$ cat src/rtl/calc_if.sv
// Handshake bundle between the UART receiver, echo path, command consumer
// and the calculator input parser.
interface calc_if #(
   parameter int OPERAND_W = 16
);
   logic                 rx_valid;
   logic [7:0]           rx_data;
   logic                 rx_break;
   logic                 echo_valid;
   logic [7:0]           echo_data;
   logic                 echo_ready;
   logic [1:0]           field;
   logic [OPERAND_W-1:0] op_a;
   logic [OPERAND_W-1:0] op_b;
   logic [1:0]           op_code;
   logic                 cmd_valid;
   logic                 cmd_ack;
   logic                 err_range;
   logic                 err_overrun;

   modport master (
      output rx_valid, rx_data, rx_break, echo_ready, cmd_ack,
      input  echo_valid, echo_data, field, op_a, op_b, op_code,
      input  cmd_valid, err_range, err_overrun
   );

   modport slave (
      input  rx_valid, rx_data, rx_break, echo_ready, cmd_ack,
      output echo_valid, echo_data, field, op_a, op_b, op_code,
      output cmd_valid, err_range, err_overrun
   );
endinterface

$ cat src/rtl/calc_input_parser.sv
// Collects operand 1, operand 2 and operator from UART bytes, echoes
// accepted characters and holds the finished command until acknowledged.
module calc_input_parser #(
   parameter int OPERAND_W  = 16,
   parameter int MAX_DIGITS = 5
) (
   input logic  clk,
   input logic  reset,
   calc_if.slave bus
);
   localparam int CW = $clog2(MAX_DIGITS + 1);
   localparam int PW = OPERAND_W + 4;
   localparam logic [PW-1:0] MAXV = {4'b0, {OPERAND_W{1'b1}}};

   typedef enum logic [1:0] {
      INPUT1 = 2'd0,
      INPUT2 = 2'd1,
      OPER   = 2'd2,
      DONE   = 2'd3
   } field_t;

   field_t               state;
   logic [OPERAND_W-1:0] op_a_q;
   logic [OPERAND_W-1:0] op_b_q;
   logic [1:0]           op_code_q;
   logic [CW-1:0]        count;
   logic                 op_seen;
   logic                 cmd_v;
   logic                 echo_v;
   logic [7:0]           echo_d;
   logic                 err_r;
   logic                 err_o;

   logic [OPERAND_W-1:0] acc;
   logic [PW-1:0]        prod;
   logic                 is_digit;
   logic                 is_del;
   logic                 is_cr;
   logic                 digit_ok;
   logic                 op_hit;
   logic [1:0]           op_enc;
   logic                 clr;
   logic                 echo_busy;

   assign acc       = (state == INPUT2) ? op_b_q : op_a_q;
   assign is_digit  = (bus.rx_data >= 8'h30) && (bus.rx_data <= 8'h39);
   assign is_del    = (bus.rx_data == 8'h08) || (bus.rx_data == 8'h7F);
   assign is_cr     = (bus.rx_data == 8'h0D);
   // Computed wide so the overflow check sees the true value
   assign prod      = ({4'b0, acc} * PW'(10))
                    + {{OPERAND_W{1'b0}}, bus.rx_data[3:0]};
   assign digit_ok  = (count < CW'(MAX_DIGITS)) && (prod <= MAXV);
   assign clr       = bus.rx_break || ((state == DONE) && bus.cmd_ack);
   assign echo_busy = echo_v && !bus.echo_ready;

   always_comb begin
      op_hit = 1'b1;
      op_enc = 2'b00;
      unique case (bus.rx_data)
         8'h2B:   op_enc = 2'b00;
         8'h2D:   op_enc = 2'b01;
         8'h2A:   op_enc = 2'b10;
         8'h2F:   op_enc = 2'b11;
         default: op_hit = 1'b0;
      endcase
   end

   always_ff @(posedge clk) begin
      if (reset) begin
         state     <= INPUT1;
         op_a_q    <= '0;
         op_b_q    <= '0;
         op_code_q <= 2'b00;
         count     <= '0;
         op_seen   <= 1'b0;
         cmd_v     <= 1'b0;
         echo_v    <= 1'b0;
         echo_d    <= 8'h00;
         err_r     <= 1'b0;
         err_o     <= 1'b0;
      end else if (clr) begin
         state   <= INPUT1;
         op_a_q  <= '0;
         op_b_q  <= '0;
         count   <= '0;
         op_seen <= 1'b0;
         cmd_v   <= 1'b0;
         err_r   <= 1'b0;
         err_o   <= 1'b0;
         if (bus.rx_break || bus.echo_ready)
            echo_v <= 1'b0;
      end else begin
         if (echo_v && bus.echo_ready)
            echo_v <= 1'b0;
         if (bus.rx_valid && state != DONE) begin
            if (echo_busy) begin
               err_o <= 1'b1;
            end else begin
               unique case (state)
                  INPUT1, INPUT2: begin
                     if (is_digit) begin
                        if (digit_ok) begin
                           if (state == INPUT1)
                              op_a_q <= prod[OPERAND_W-1:0];
                           else
                              op_b_q <= prod[OPERAND_W-1:0];
                           count  <= count + CW'(1);
                           echo_v <= 1'b1;
                           echo_d <= bus.rx_data;
                        end else begin
                           err_r <= 1'b1;
                        end
                     end else if (is_del) begin
                        if (state == INPUT1)
                           op_a_q <= '0;
                        else
                           op_b_q <= '0;
                        count <= '0;
                     end else if (is_cr && count != '0) begin
                        state <= (state == INPUT1) ? INPUT2 : OPER;
                        count <= '0;
                     end
                  end
                  OPER: begin
                     if (op_hit) begin
                        op_code_q <= op_enc;
                        op_seen   <= 1'b1;
                        echo_v    <= 1'b1;
                        echo_d    <= bus.rx_data;
                     end else if (is_del) begin
                        op_seen <= 1'b0;
                     end else if (is_cr && op_seen) begin
                        state <= DONE;
                        cmd_v <= 1'b1;
                     end
                  end
                  default: ;
               endcase
            end
         end
      end
   end

   assign bus.field       = state;
   assign bus.op_a        = op_a_q;
   assign bus.op_b        = op_b_q;
   assign bus.op_code     = op_code_q;
   assign bus.cmd_valid   = cmd_v;
   assign bus.echo_valid  = echo_v;
   assign bus.echo_data   = echo_d;
   assign bus.err_range   = err_r;
   assign bus.err_overrun = err_o;
endmodule

$ cat src/flat_wrapper.sv
// flat-port wrapper written by rule: the top's interface ports become plain ports
module calc_input_parser_flat 
#(
   parameter int OPERAND_W  = 16,
   parameter int MAX_DIGITS = 5
)
  (clk, reset, bus_rx_valid, bus_rx_data, bus_rx_break, bus_echo_ready, bus_cmd_ack, bus_echo_valid, bus_echo_data, bus_field, bus_op_a, bus_op_b, bus_op_code, bus_cmd_valid, bus_err_range, bus_err_overrun);
  calc_if #(.OPERAND_W(OPERAND_W)) bus_i ();
  input logic clk;
  input logic reset;
  input wire logic [$bits(bus_i.rx_valid)-1:0] bus_rx_valid;
  input wire logic [$bits(bus_i.rx_data)-1:0] bus_rx_data;
  input wire logic [$bits(bus_i.rx_break)-1:0] bus_rx_break;
  input wire logic [$bits(bus_i.echo_ready)-1:0] bus_echo_ready;
  input wire logic [$bits(bus_i.cmd_ack)-1:0] bus_cmd_ack;
  output wire logic [$bits(bus_i.echo_valid)-1:0] bus_echo_valid;
  output wire logic [$bits(bus_i.echo_data)-1:0] bus_echo_data;
  output wire logic [$bits(bus_i.field)-1:0] bus_field;
  output wire logic [$bits(bus_i.op_a)-1:0] bus_op_a;
  output wire logic [$bits(bus_i.op_b)-1:0] bus_op_b;
  output wire logic [$bits(bus_i.op_code)-1:0] bus_op_code;
  output wire logic [$bits(bus_i.cmd_valid)-1:0] bus_cmd_valid;
  output wire logic [$bits(bus_i.err_range)-1:0] bus_err_range;
  output wire logic [$bits(bus_i.err_overrun)-1:0] bus_err_overrun;
  assign bus_i.rx_valid = bus_rx_valid;
  assign bus_i.rx_data = bus_rx_data;
  assign bus_i.rx_break = bus_rx_break;
  assign bus_i.echo_ready = bus_echo_ready;
  assign bus_i.cmd_ack = bus_cmd_ack;
  assign bus_echo_valid = bus_i.echo_valid;
  assign bus_echo_data = bus_i.echo_data;
  assign bus_field = bus_i.field;
  assign bus_op_a = bus_i.op_a;
  assign bus_op_b = bus_i.op_b;
  assign bus_op_code = bus_i.op_code;
  assign bus_cmd_valid = bus_i.cmd_valid;
  assign bus_err_range = bus_i.err_range;
  assign bus_err_overrun = bus_i.err_overrun;
  calc_input_parser #(.OPERAND_W(OPERAND_W), .MAX_DIGITS(MAX_DIGITS)) u_core (.clk(clk), .reset(reset), .bus(bus_i));
endmodule
$ cat config.mk
export PLATFORM = asap7
export DESIGN_NAME = calc_input_parser_flat
export DESIGN_NICKNAME = d
export VERILOG_FILES = /design/src/rtl/calc_if.sv /design/src/rtl/calc_input_parser.sv /design/src/flat_wrapper.sv
export SDC_FILE = /design/constraint.sdc
export NUM_CORES = 1
export LEC_CHECK = 0
export ABC_AREA = 1
export BUFFER_PORTS_ARGS = -buffer_cell BUFx2_ASAP7_75t_R
export CORE_MARGIN = 0.5
export CORE_UTILIZATION = 40
export CORNER = BC
export CTS_CLUSTER_DIAMETER = 8
export CTS_CLUSTER_SIZE = 30
export DETAILED_ROUTE_END_ITERATION = 12
export PLACE_DENSITY_LB_ADDON = 0.15
export SYNTH_ARGS = -nofsm -noshare
export SYNTH_HDL_FRONTEND = slang
export SYNTH_SLANG_ARGS = --single-unit
$ cat constraint.sdc
# times in ps, capacitances in fF
create_clock -name clk -period 590 [get_ports clk]
set_clock_uncertainty 15 [all_clocks]
set_input_delay 59 -clock clk [delete_from_list [all_inputs] [get_ports clk]]
set_output_delay 59 -clock clk [all_outputs]
set_load 0.5 [all_outputs]
== Word level (Yosys, flattened, before mapping) ==
Cells that the tools add are included.
Cells by class
  $add $sub $neg: 2
  $mul: 1
  $lt $le $gt $ge: 4
  equal/unequal tests: 22
  muxes and demuxes: 40
  bitwise logic cells: 6
  reductions and logical operators: 31
Operators by type and width (count)
  two-way mux 16 bit: 11
  == test 8 x 6 -> 1 bit (second input constant): 4
  two-way mux 8 bit: 3
  adder 20 x 4 -> 20 bit: 1
  less-or-equal comparator 20 x 16 -> 1 bit (second input constant): 1
  multiplier 16 x 3 -> 19 bit (second input constant): 1
  AND reduction 6 bit: 3
  == test 8 x 4 -> 1 bit (second input constant): 2
  case mux 8 bit (2 select lines): 1
  AND reduction 5 bit: 3
  two-way mux 2 bit: 7
  != test 2 bit (second input constant): 7
  two-way mux 3 bit: 4
  two-way mux 1 bit: 11
  != test 2 x 1 -> 1 bit (second input constant): 5
  AND reduction 9 bit: 1
  == test 8 x 7 -> 1 bit (second input constant): 1
  >= comparator 8 x 6 -> 1 bit (second input constant): 1
  less-or-equal comparator 8 x 6 -> 1 bit (second input constant): 1
  logical AND 1 bit: 8
  AND reduction 7 bit: 1
  inverter 1 bit: 6
  case mux 2 bit (3 select lines): 1
  nonzero test 2 bit: 3
  14 further kinds: 19
Word-level totals
  register bits after elaboration: 52
  input port bits: 14
  output and inout port bits: 48
  logic and storage cells: 117

== Longest topological paths before layout ==
Gate-level depths: netlist (run 1).
  depth in word-level cells: 12
  mapped depth: 26
  mapped depth without buffers: 23

== Worst setup path before layout (run 1) ==
OpenSTA, ideal clock, no wires.
  path kind: flip-flop to flip-flop
  start point: register u_core.state[0], in the netlist u_core.bus.field[0]
  end point: register u_core.op_b_q[2], in the netlist u_core.bus.op_b[2]
  setup time: 13.8 ps
  arrival: 438.8 ps
  data required time: 561.2 ps
  slack: 122.4 ps
  stages on the path, launching flop included: 27
  buffers on the path: 3
  clock period less this slack: 467.6 ps
  path through: DFFHQNx1 -> BUFx12f -> INVx11 -> NAND2x2 -> BUFx12f -> NAND2x1 -> NAND2x1 -> NOR2x1 -> INVx1 -> FAx1 -> OAI21x1 -> AO21x1 -> INVx1 -> NAND2x1 -> NOR2x1 -> INVx2 -> NOR2x2 -> NAND2x2 -> NOR3x2 -> NAND2x2 -> NOR2x2 -> AOI21x1 -> NOR2x2 -> NOR2x2 -> BUFx12f -> NAND2x2 -> AOI21x1
Between the ends
  longest elaborated chain between the ends: 8
  elaborated cells on any way between the ends: 20
  classes of those cells: add/sub (1); mul (1); order compare (1); eq/ne (4); mux (4); bitwise (1); reduce/logical (8)
Ends and longest elaborated chain
  start: declaration: RTL line calc_input_parser.sv:22  | field_t state;
  start signal: assignment: RTL line calc_input_parser.sv:120  | state <= (state == INPUT1) ? INPUT2 : OPER;
  == test 2 x 1 -> 1 bit: RTL line calc_input_parser.sv:45, calc_input_parser.sv:99
  two-way mux 16 bit: RTL line calc_input_parser.sv:45  | assign acc = (state == INPUT2) ? op_b_q : op_a_q;
  multiplier 16 x 3 -> 19 bit: RTL line calc_input_parser.sv:50  | assign prod = ({4'b0, acc} * PW'(10))
  adder 20 x 4 -> 20 bit: RTL line calc_input_parser.sv:51  | + {{OPERAND_W{1'b0}}, bus.rx_data[3:0]};
  less-or-equal comparator 20 x 16 -> 1 bit: RTL line calc_input_parser.sv:52  | assign digit_ok = (count < CW'(MAX_DIGITS)) && (prod <= MAXV);
  logical AND 1 bit: RTL line calc_input_parser.sv:52
  != test 2 bit (no line)
  AND reduction 6 bit (no line)
  end signal: assignment: RTL line calc_input_parser.sv:106  | op_b_q <= prod[OPERAND_W-1:0];
  end: declaration: RTL line calc_input_parser.sv:24  | logic [OPERAND_W-1:0] op_b_q;
Parallel ways exist; a longest one is shown, timed or not. The select of a mux whose other input is x is not followed.
A chain may end at the register's enable or synchronous reset.

== Worst setup path after layout (run 1) ==
  start point: register u_core.state[0], in the netlist u_core.bus.field[0]
  end point: register u_core.op_a_q[0], in the netlist u_core.bus.op_a[0]
Between the ends
  longest elaborated chain between the ends: 8
  elaborated cells on any way between the ends: 16
  classes of those cells: add/sub (1); mul (1); order compare (1); eq/ne (4); mux (1); reduce/logical (8)
Ends and longest elaborated chain
  == test 2 x 1 -> 1 bit: RTL line calc_input_parser.sv:45, calc_input_parser.sv:99
  two-way mux 16 bit: RTL line calc_input_parser.sv:45
  multiplier 16 x 3 -> 19 bit: RTL line calc_input_parser.sv:50
  adder 20 x 4 -> 20 bit: RTL line calc_input_parser.sv:51
  less-or-equal comparator 20 x 16 -> 1 bit: RTL line calc_input_parser.sv:52
  logical AND 1 bit: RTL line calc_input_parser.sv:52
  != test 2 bit (no line)
  AND reduction 6 bit (no line)
  end signal: assignment: RTL line calc_input_parser.sv:104  | op_a_q <= prod[OPERAND_W-1:0];
  end: declaration: RTL line calc_input_parser.sv:23  | logic [OPERAND_W-1:0] op_a_q;
Parallel ways exist; a longest one is shown, timed or not.

==> flow_summary.yaml, run 1 <==
finish:
  seq_area_um2: 15.16
  mostFrequentLayoutCells: "INVx1 (98), NAND2x1 (78), OAI21x1 (75)"
  area_growth_syn_to_layout_pct: 9.380
  drive_gt1_share_pct: 28.53
  fillCellCount: 994
  final_common_cell: "INVx1"
  final_nets: 703
  diodes: 0
  final-instance-count-excl-fill: 787
  multiInputGateArea_um2: 52.62
floorplan:
  io_pins: 62
  row_count: 50
  core_um2: 183.7
  design.die.area_um2: 215.2
  die_w_um: 14.67
  die_h_um: 14.67
  start_util_pct: 40.70
synthesis:
  synthAdderAreaFrac_pct: 0.8190
  yosys.area_share.xor_xnor_pct: 11.82
  synth.cell_area_um2: 74.77
  seq_area_frac_synth_pct: 20.28
  synth-seq-cells: 52
  synthSimpleGateAreaFrac_pct: 32.04
  synth-compound-area-share_pct: 25.70
  synthCells: 631
  synth_comb_area_leader: "simple AND/OR/NAND/NOR gates"
  yosysWarningCount: 1
  avgSynthCellArea_um2: 0.1185
  synth_fp_nets: 648
  synth.distinct_cells: 33
critical_path:
  cp_data_arrival_time_ps: 548
  worst-setup-path-type: "reg2reg"
  worst_setup_path_start_kind: "register"
  worstSetupEndpointType: "register"
  path_max_fanout: 19
  cp_data_required_time_ps: 608
clocking:
  clock_sinks: 52
  postCtsSetupBuffers: 0
  cts_buffers: 5
  ctsResizeCount: 0
  tritoncts: "done"
  hold_buffers: 0
  htreeDepth: 2
  cts_root_buf: "BUFx4"
  clock_latency_ps: 46
  cts.path.max_buffers: 2
  clk_pin_slew_ps: 24
routing:
  wl_mm: 1.570
  final_antenna_net_count: 0
  drtIter0Drc: 71
  vias: 5181
  via_per_inst: 6.583
  first_pass_iters: 3
  wl_per_cell_um: 1.995
  drc: 0
sta:
  hold_viol_final: 0
  setup_viol: 0
  worstMarginPinSlew_ps: 171.8
  final_max_slew_viol_count: 0
  slew_headroom_pct: 46.31
  finalCritPeriodShare_pct: 89.78
  min_period_ps: 529.7
  grt_setup_unrepaired: "no"
  fmax_mhz: 1888
  finalSetupTns_ps: 0
place:
  dp.cells: 779
  gp_congestion: 0.5755
  hpwl_mm: 1.287
  numPortBuffers: 61
worst_hold_path:
  hold_path_class: "in2reg"
pwr:
  ir_drop_v: 0.001542
  p_per_area_nw_per_um2: 3116
  p_leak_nw: 54.50
global_route:
  grt_pass1_wl_mm: 2.461
  grt_usage_pct: 9.138
  grt_pass1_vias: 4925
  grt_max_degree: 20
  gr-total-overflow: 0
run:
  drv_cap: 0
run_status:
  status: "finished clean"
==> path summary, 6_finish.rpt <==
path | from | end | slack, ps | cells past startpoint
setup reg to reg | u_core.bus.field[0]$_SDFFE_PP0P_ | u_core.bus.op_a[0]$_SDFFE_PP0P_ | 60 | 22
setup / recovery | u_core.bus.field[0]$_SDFFE_PP0P_ | u_core.bus.op_a[0]$_SDFFE_PP0P_ | 60 | 22
hold reg to reg | u_core.bus.echo_data[5]$_SDFFE_PP0P_ | u_core.bus.echo_data[5]$_SDFFE_PP0P_ | 24 | 1
hold / removal | reset | u_core.bus.echo_data[3]$_SDFFE_PP0P_ | 14 | 2
==> area by class of cell <==
| type | count | share of cell area, % |
|---|---|---|
| multi-input combinational | 455 | 64.34 |
| sequential | 52 | 18.54 |
| timing repair buffer | 68 | 6.186 |
| inverter | 104 | 5.830 |
| tap | 100 | 3.566 |
| clock buffer | 7 | 1.444 |
| clock inverter | 1 | 0.08914 |
==> critical path: stages, from the launching register on <==
cell      delay, ps
DFFHQNx1         82
INVx11           14
NAND2x2          30
NAND2x1          12
NAND2x1          22
NOR2x1           15
INVx1            13
FAx1             52
OAI21x1          14
AO21x1           18
INVx1             9
NAND2x1          12
NOR2x1           15
INVx2            12
NOR2x2           10
NAND2x2          11
NOR3x2           12
NAND2x2          10
NOR2x2           11
AOI21x1          16
OAI21x1          74
OAI21x1          18
AOI21x1          11
==> Yosys cell counts, drive strengths merged <==
master | instances | area (um^2)
AND2 | 20 | 1.750
AND3 | 16 | 1.400
AND4 | 1 | 0.1021
AO21 | 13 | 1.137
AO22 | 1 | 0.1312
AO221 | 1 | 0.1458
AO32 | 2 | 0.2333
AOI21 | 59 | 6.882
AOI211 | 2 | 0.3499
BUF | 20 | 2.216
DFFHQN | 52 | 15.16
FA | 3 | 0.6124
INV | 104 | 4.768
NAND2 | 95 | 9.302
NAND3 | 33 | 5.293
NOR2 | 60 | 5.540
NOR3 | 1 | 0.2916
OA21 | 11 | 1.123
OA211 | 4 | 0.4666
OAI21 | 75 | 8.748
OR2 | 2 | 0.1750
OR4 | 1 | 0.1021
XNOR2 | 13 | 2.100
XOR2 | 42 | 6.736
==> metal layers <==
| metal | wire length [um] | track usage, % |
|---|---|---|
| M3 | 816 | 19.97 |
| M4 | 69 | 1.099 |
| M6 | 0 | 0 |
| M5 | 34 | 1.936 |
| M7 | 0 | 0 |
| M2 | 650 | 20.81 |
==> power by group <==
| part | total [W] | switching (W) | internal (W) |
|---|---|---|---|
| sequential | 0.000132 | 0.0000000743 | 0.000132 |
| clock | 0.000103 | 0.0000478 | 0.0000554 |
| combinational | 0.0000196 | 0.0000147 | 0.00000485 |
| total | 0.000255 | 0.0000626 | 0.000192 |
==> kinds of logic after synthesis <==
kind of cell / count (synthesis)
AOI/OAI and AO/OA: 168
and+or+nand+nor: 229
adders and majority gates: 3
DFF: 52
buffers and inverters: 124
xor gates and xnor gates: 55
==> per-stage QoR <==
| stage | util, % | power [W] | hold WS, ps | setup WS [ps] | instance area [um^2] |
|---|---|---|---|---|---|
| 2_1_floorplan | - | 0.0001530 | 20.39 | 122.4 | 74.77 |
| 6_report | 44.52 | 0.0002548 | 13.66 | 60.28 | 81.78 |
| 3_5_place_dp | 43.83 | 0.0001572 | 22.85 | 63.75 | 80.53 |
| 4_1_cts | 44.52 | 0.0002554 | 13.46 | 62.41 | 81.78 |
| 5_1_grt | 44.52 | 0.0002594 | 12.45 | 35.39 | 81.78 |
| 3_3_place_gp | 43.83 | 0.0001572 | 21.36 | 69.97 | 80.53 |
==> registers in the layout, summed over array words and instances, names as in the netlist, 2 cells and up <==
| name | flops |
|---|---|
| u_core.bus.op_a | 16 |
| u_core.bus.op_b | 16 |
| u_core.bus.echo_data | 8 |
| u_core.bus.field | 2 |
| u_core.count | 3 |
| u_core.bus.op_code | 2 |
Power figures use the tool's default switching activity.
==> run 2, diff against run 1 <==
==> constraint.sdc (replaced) <==
# times in ps, capacitances in fF
create_clock -name clk -period 460 [get_ports clk]
set_clock_uncertainty 15 [all_clocks]
set_input_delay 46 -clock clk [delete_from_list [all_inputs] [get_ports clk]]
set_output_delay 46 -clock clk [all_outputs]
set_load 0.5 [all_outputs]
==> flow_summary.yaml, run 2 (synthesized netlist as in run 1, its figures left out) <==
pwr:
  p_leak_nw: 60.24
  ir_drop_v: 0.001681
  p_per_area_nw_per_um2: 3793
  power_w: 0.0003240
critical_path:
  cp_slowest_cell: "DFFHQNx1"
  cp_data_required_time_ps: 477
  worst-setup-path-type: "reg2reg"
  path_max_fanout: 9
  cp_data_arrival_time_ps: 460
  crit_family: "simple AND/OR/NAND/NOR gates"
  cp_slowest_stage_delay_ps: 41
  worstSetupEndpointType: "register"
  cp_num_buf_inv: 8
  worst_setup_path_start_kind: "register"
global_route:
  gr-total-overflow: 0
  grt_pass1_vias: 4989
  grt_usage_pct: 9.010
  grt_max_degree: 32
  grt_pass1_wl_mm: 2.444
sta:
  setup_viol: 0
  finalCritPeriodShare_pct: 96.48
  fmax_mhz: 2253
  hold_slack_ps: 1.063
  final_max_slew_viol_count: 0
  hold_viol_final: 0
  worstMarginPinSlew_ps: 107.2
  slew_headroom_pct: 66.50
  finalSetupTns_ps: 0
  min_period_ps: 443.8
floorplan:
  core_um2: 183.7
  design.die.area_um2: 215.2
  die_w_um: 14.67
  die_h_um: 14.67
  io_pins: 62
  start_util_pct: 40.70
  row_count: 50
place:
  gp_congestion: 0.5731
  hpwl_mm: 1.284
  numPortBuffers: 61
  dpl-instance-area_um2: 82.10
finish:
  final_nets: 737
  area_growth_syn_to_layout_pct: 14.26
  mostFrequentLayoutCells: "INVx1 (98), OAI21x1 (75), NAND2x1 (75)"
  drive_gt1_share_pct: 32.22
  design_area_um2: 85.42
  diodes: 0
  seq_area_um2: 15.16
  fillCellCount: 1014
  multiInputGateArea_um2: 52.79
  final_util_pct: 46.50
  final_common_cell: "INVx1"
clocking:
  clk_pin_slew_ps: 23
  htreeDepth: 2
  tritoncts: "done"
  hold_buffers: 0
  cts_root_buf: "BUFx4"
  clock_sinks: 52
  clock_latency_ps: 45
  cts.path.max_buffers: 2
  cts_buffers: 5
routing:
  vias: 5309
  wl_per_cell_um: 1.901
  wl_mm: 1.559
  first_pass_iters: 4
  via_per_inst: 6.474
  final_antenna_net_count: 0
  drc: 0
  drtIter0Drc: 85
worst_hold_path:
  hold_path_class: "in2reg"
run:
  drv_cap: 0
run_status:
  status: "finished clean"
==> run 2: cell count changes in the layout (fill, tap and decap cells not counted) <==
cell     previous run  this run
INVx2               5         4
BUFx3               7        32
NAND2x1            78        75
NAND2x2            17        20
BUFx4f              0         3
BUFx12f             0         1
BUFx6f              0         5
==> run 2: report_power, final <==
part | internal (W) | switching [W] | leakage [nW] | total [W]
Sequential | 0.000169 | 0.0000000965 | 8.58 | 0.000169
Combinational | 0.00000732 | 0.0000194 | 50.6 | 0.0000268
Clock | 0.0000698 | 0.0000581 | 1.07 | 0.000128
==> run 2: per-stage QoR <==
step                      setup slack (ps)  cells
final                                16.20    820
after global routing               -0.9116    820
after CTS                            5.316    802
after detailed placement            -4.323    793
after global placement               2.998    793
after floorplan                     -4.567    631
==> run 2: worst reg2reg max path: cells and delay by family, from the launching register on <==
family / cells / stage delay, ps
buffers and inverters: 8 / 119
AND/OR/NAND/NOR: 12 / 169
flip-flops: 1 / 41
adder cells (fa/ha/maj): 1 / 35
AO/OA/AOI/OAI: 5 / 53
==> run 2: timing repair <==
item | 4_1_cts | 5_1_grt
endpoints found under the hold margin | 0 | 0
setup endpoints to repair | 2 | 36
setup buffers | 2 | 18
pin swaps | 0 | 5
gates resized for setup | 0 | 9
==> run 2: final timing paths <==
| path | startpoint | end | slack, ps | depth (start not counted) |
|---|---|---|---|---|
| min | reset | u_core.bus.echo_data[3]$_SDFFE_PP0P_ | 1 | 2 |
| min reg2reg | u_core.bus.echo_data[5]$_SDFFE_PP0P_ | u_core.bus.echo_data[5]$_SDFFE_PP0P_ | 23 | 1 |
| max reg2reg | u_core.bus.field[0]$_SDFFE_PP0P_ | u_core.bus.op_b[1]$_SDFFE_PP0P_ | 16 | 26 |
| max | u_core.bus.field[0]$_SDFFE_PP0P_ | u_core.bus.op_b[1]$_SDFFE_PP0P_ | 16 | 26 |
==> run 2: final cells by class <==
| type | instances | share of cell area, % |
|---|---|---|
| Tap cell | 100 | 3.414 |
| Inverter | 104 | 5.598 |
| Clock buffer | 7 | 1.382 |
| Sequential cell | 52 | 17.75 |
| Timing Repair Buffer | 102 | 10.05 |
| Multi-Input combinational cell | 455 | 61.80 |
==> run 2: layer usage <==
metal | share of wire [%] | wire length [um] | vias up | track usage (%)
M1 | - | - | 2171 | -
M2 | 41 | 646 | 2881 | 21.41
M3 | 51 | 788 | 200 | 18.81
M4 | 5.0 | 78 | 57 | 0.9313
M5 | 3.0 | 46 | 0 | 2.246
M6 | 0 | 0 | 0 | 0
M7 | 0 | 0 | - | 0
==> run 3, diff against run 2 <==
--- a/config.mk
+++ b/config.mk
@@ -14,6 +14,7 @@
 export CTS_CLUSTER_SIZE = 30
 export DETAILED_ROUTE_END_ITERATION = 12
 export PLACE_DENSITY_LB_ADDON = 0.15
+export RECOVER_POWER = 100
 export SYNTH_ARGS = -nofsm -noshare
 export SYNTH_HDL_FRONTEND = slang
 export SYNTH_SLANG_ARGS = --single-unit
==> flow_summary.yaml, run 3 (synthesized netlist as in run 1, its figures left out) <==
pwr:
  power.internal_w: 0.0002464
  p_leak_nw: 60.19
  pwr-share-clk_pct: 39.5
  pwr-share-comb_pct: 8.3
  seqPwrFrac_pct: 52.3
  p_per_area_nw_per_um2: 3794
  power.switching_w: 0.00007762
  ir_drop_v: 0.001681
  swShare_pct: 23.95
finish:
  final-instance-count-excl-fill: 820
  drive_gt1_share_pct: 32.22
  diodes: 0
  area_growth_syn_to_layout_pct: 14.24
  mostFrequentLayoutCells: "INVx1 (98), OAI21x1 (75), NAND2x1 (75)"
  final_common_cell: "INVx1"
  fillCellCount: 1015
  final_util_pct: 46.49
  final_nets: 737
  multiInputGateArea_um2: 52.79
  seq_area_um2: 15.16
routing:
  wl_per_cell_um: 1.901
  wl_mm: 1.559
  via_per_inst: 6.474
  drtIter0Drc: 85
  drc: 0
  final_antenna_net_count: 0
  vias: 5309
  first_pass_iters: 4
place:
  numPortBuffers: 61
  gp_congestion: 0.5731
  dp.cells: 793
  hpwl_mm: 1.284
floorplan:
  core_um2: 183.7
  design.die.area_um2: 215.2
  start_util_pct: 40.70
  row_count: 50
  io_pins: 62
  die_w_um: 14.67
  die_h_um: 14.67
sta:
  finalCritPeriodShare_pct: 96.48
  setup_viol: 0
  final_max_slew_viol_count: 0
  hold_viol_final: 0
  hold_slack_ps: 1.063
  slew_headroom_pct: 66.50
  worstMarginPinSlew_ps: 107.2
  min_period_ps: 443.8
  fmax_mhz: 2253
global_route:
  grt_pass1_vias: 4989
  gr-total-overflow: 0
  grt_max_degree: 32
  grt_usage_pct: 9.010
  grt_pass1_wl_mm: 2.444
clocking:
  cts_root_buf: "BUFx4"
  cts.path.max_buffers: 2
  tritoncts: "done"
  clk_pin_slew_ps: 23
  clock_latency_ps: 45
  htreeDepth: 2
  clock_sinks: 52
  cts_buffers: 5
run:
  drv_cap: 0
critical_path:
  rr_endpoint: "u_core.bus.op_b[1]$_SDFFE_PP0P_"
  worst_setup_path_start_kind: "register"
  r2r_slack_ps: 16
  cp_data_required_time_ps: 477
  path_max_fanout: 9
  cp_data_arrival_time_ps: 460
  worst-setup-path-type: "reg2reg"
  crit_start: "u_core.bus.field[0]$_SDFFE_PP0P_"
  r2r_start: "u_core.bus.field[0]$_SDFFE_PP0P_"
  cp_slowest_stage_delay_ps: 41
  worstSetupEndpointType: "register"
  reg2regPathDepth: 26
  cp_slowest_cell: "DFFHQNx1"
worst_hold_path:
  hold_start: "reset"
  hold_path_depth: 2
  holdPathEnd: "u_core.bus.echo_data[3]$_SDFFE_PP0P_"
  hold_path_class: "in2reg"
run_status:
  status: "finished clean"
-- run 3: stage by stage --
| stage | worst slack [ps] | cell area, um^2 | total power (W) | TNS [ps] |
|---|---|---|---|---|
| final | 16.20 | 85.41 | 0.0003240 | 0 |
| after global routing | -0.9083 | 85.41 | 0.0003304 | -0.9245 |
| after CTS | 5.316 | 83.46 | 0.0003247 | 0 |
| after detailed placement | -4.323 | 82.10 | 0.0002029 | -12.66 |
| after global placement | 2.998 | 82.10 | 0.0002028 | 0 |
| after floorplan | -4.567 | 74.88 | 0.0001962 | -45.36 |
-- run 3: final cells by class --
class / instances / share of cell area (%)
multi-input cells: 455 / 61.81
inverters: 104 / 5.599
well taps: 100 / 3.414
repair buffers: 102 / 10.04
flip-flops and latches: 52 / 17.75
clock buffers: 7 / 1.383
-- run 3: what timing repair did --
action,4_1_cts,5_1_grt
setup endpoints to repair,2,36
setup buffers,2,18
resized for setup,0,9
hold buffers,0,0
pin swaps,0,5
-- run 3: worst max-delay path: cells and delay by family (launching register included) --
family                     cells  cell delay (ps)
AOI/OAI and AO/OA              5               52
adders and majority gates      1               35
buffers and inverters          8              116
DFF                            1               41
and+or+nand+nor               12              158
-- run 3: power by group through the flow --
stage	clock (W)	combinational, W	sequential, W
global route	0.000133	0.0000278	0.000169
global placement	0	0.0000264	0.000176
floorplan	0	0.0000198	0.000176
CTS	0.000129	0.0000266	0.000169
finish	0.000128	0.0000268	0.000169
detailed placement	0	0.0000265	0.000176
-- run 3: layer usage --
layer / GRT usage (%) / vias up / wire length, um
M1: - / 2171 / -
M2: 21.41 / 2881 / 646
M3: 18.81 / 200 / 788
M4: 0.9313 / 57 / 78
M5: 2.246 / 0 / 46
M6: 0 / 0 / 0
M7: 0 / - / 0
-- run 3: worst max-delay path by stage --
stage / to / cells past startpoint / slack [ps]
after floorplan: u_core.bus.op_b[2]$_SDFFE_PP0P_ / 26 / -5
after global placement: u_core.bus.err_range$_SDFFE_PP0P_ / 24 / 3
after detailed placement: u_core.bus.err_range$_SDFFE_PP0P_ / 24 / -4
after CTS: u_core.bus.err_range$_SDFFE_PP0P_ / 20 / 5
after global routing: u_core.bus.op_b[1]$_SDFFE_PP0P_ / 26 / -0.9
final: u_core.bus.op_b[1]$_SDFFE_PP0P_ / 26 / 16
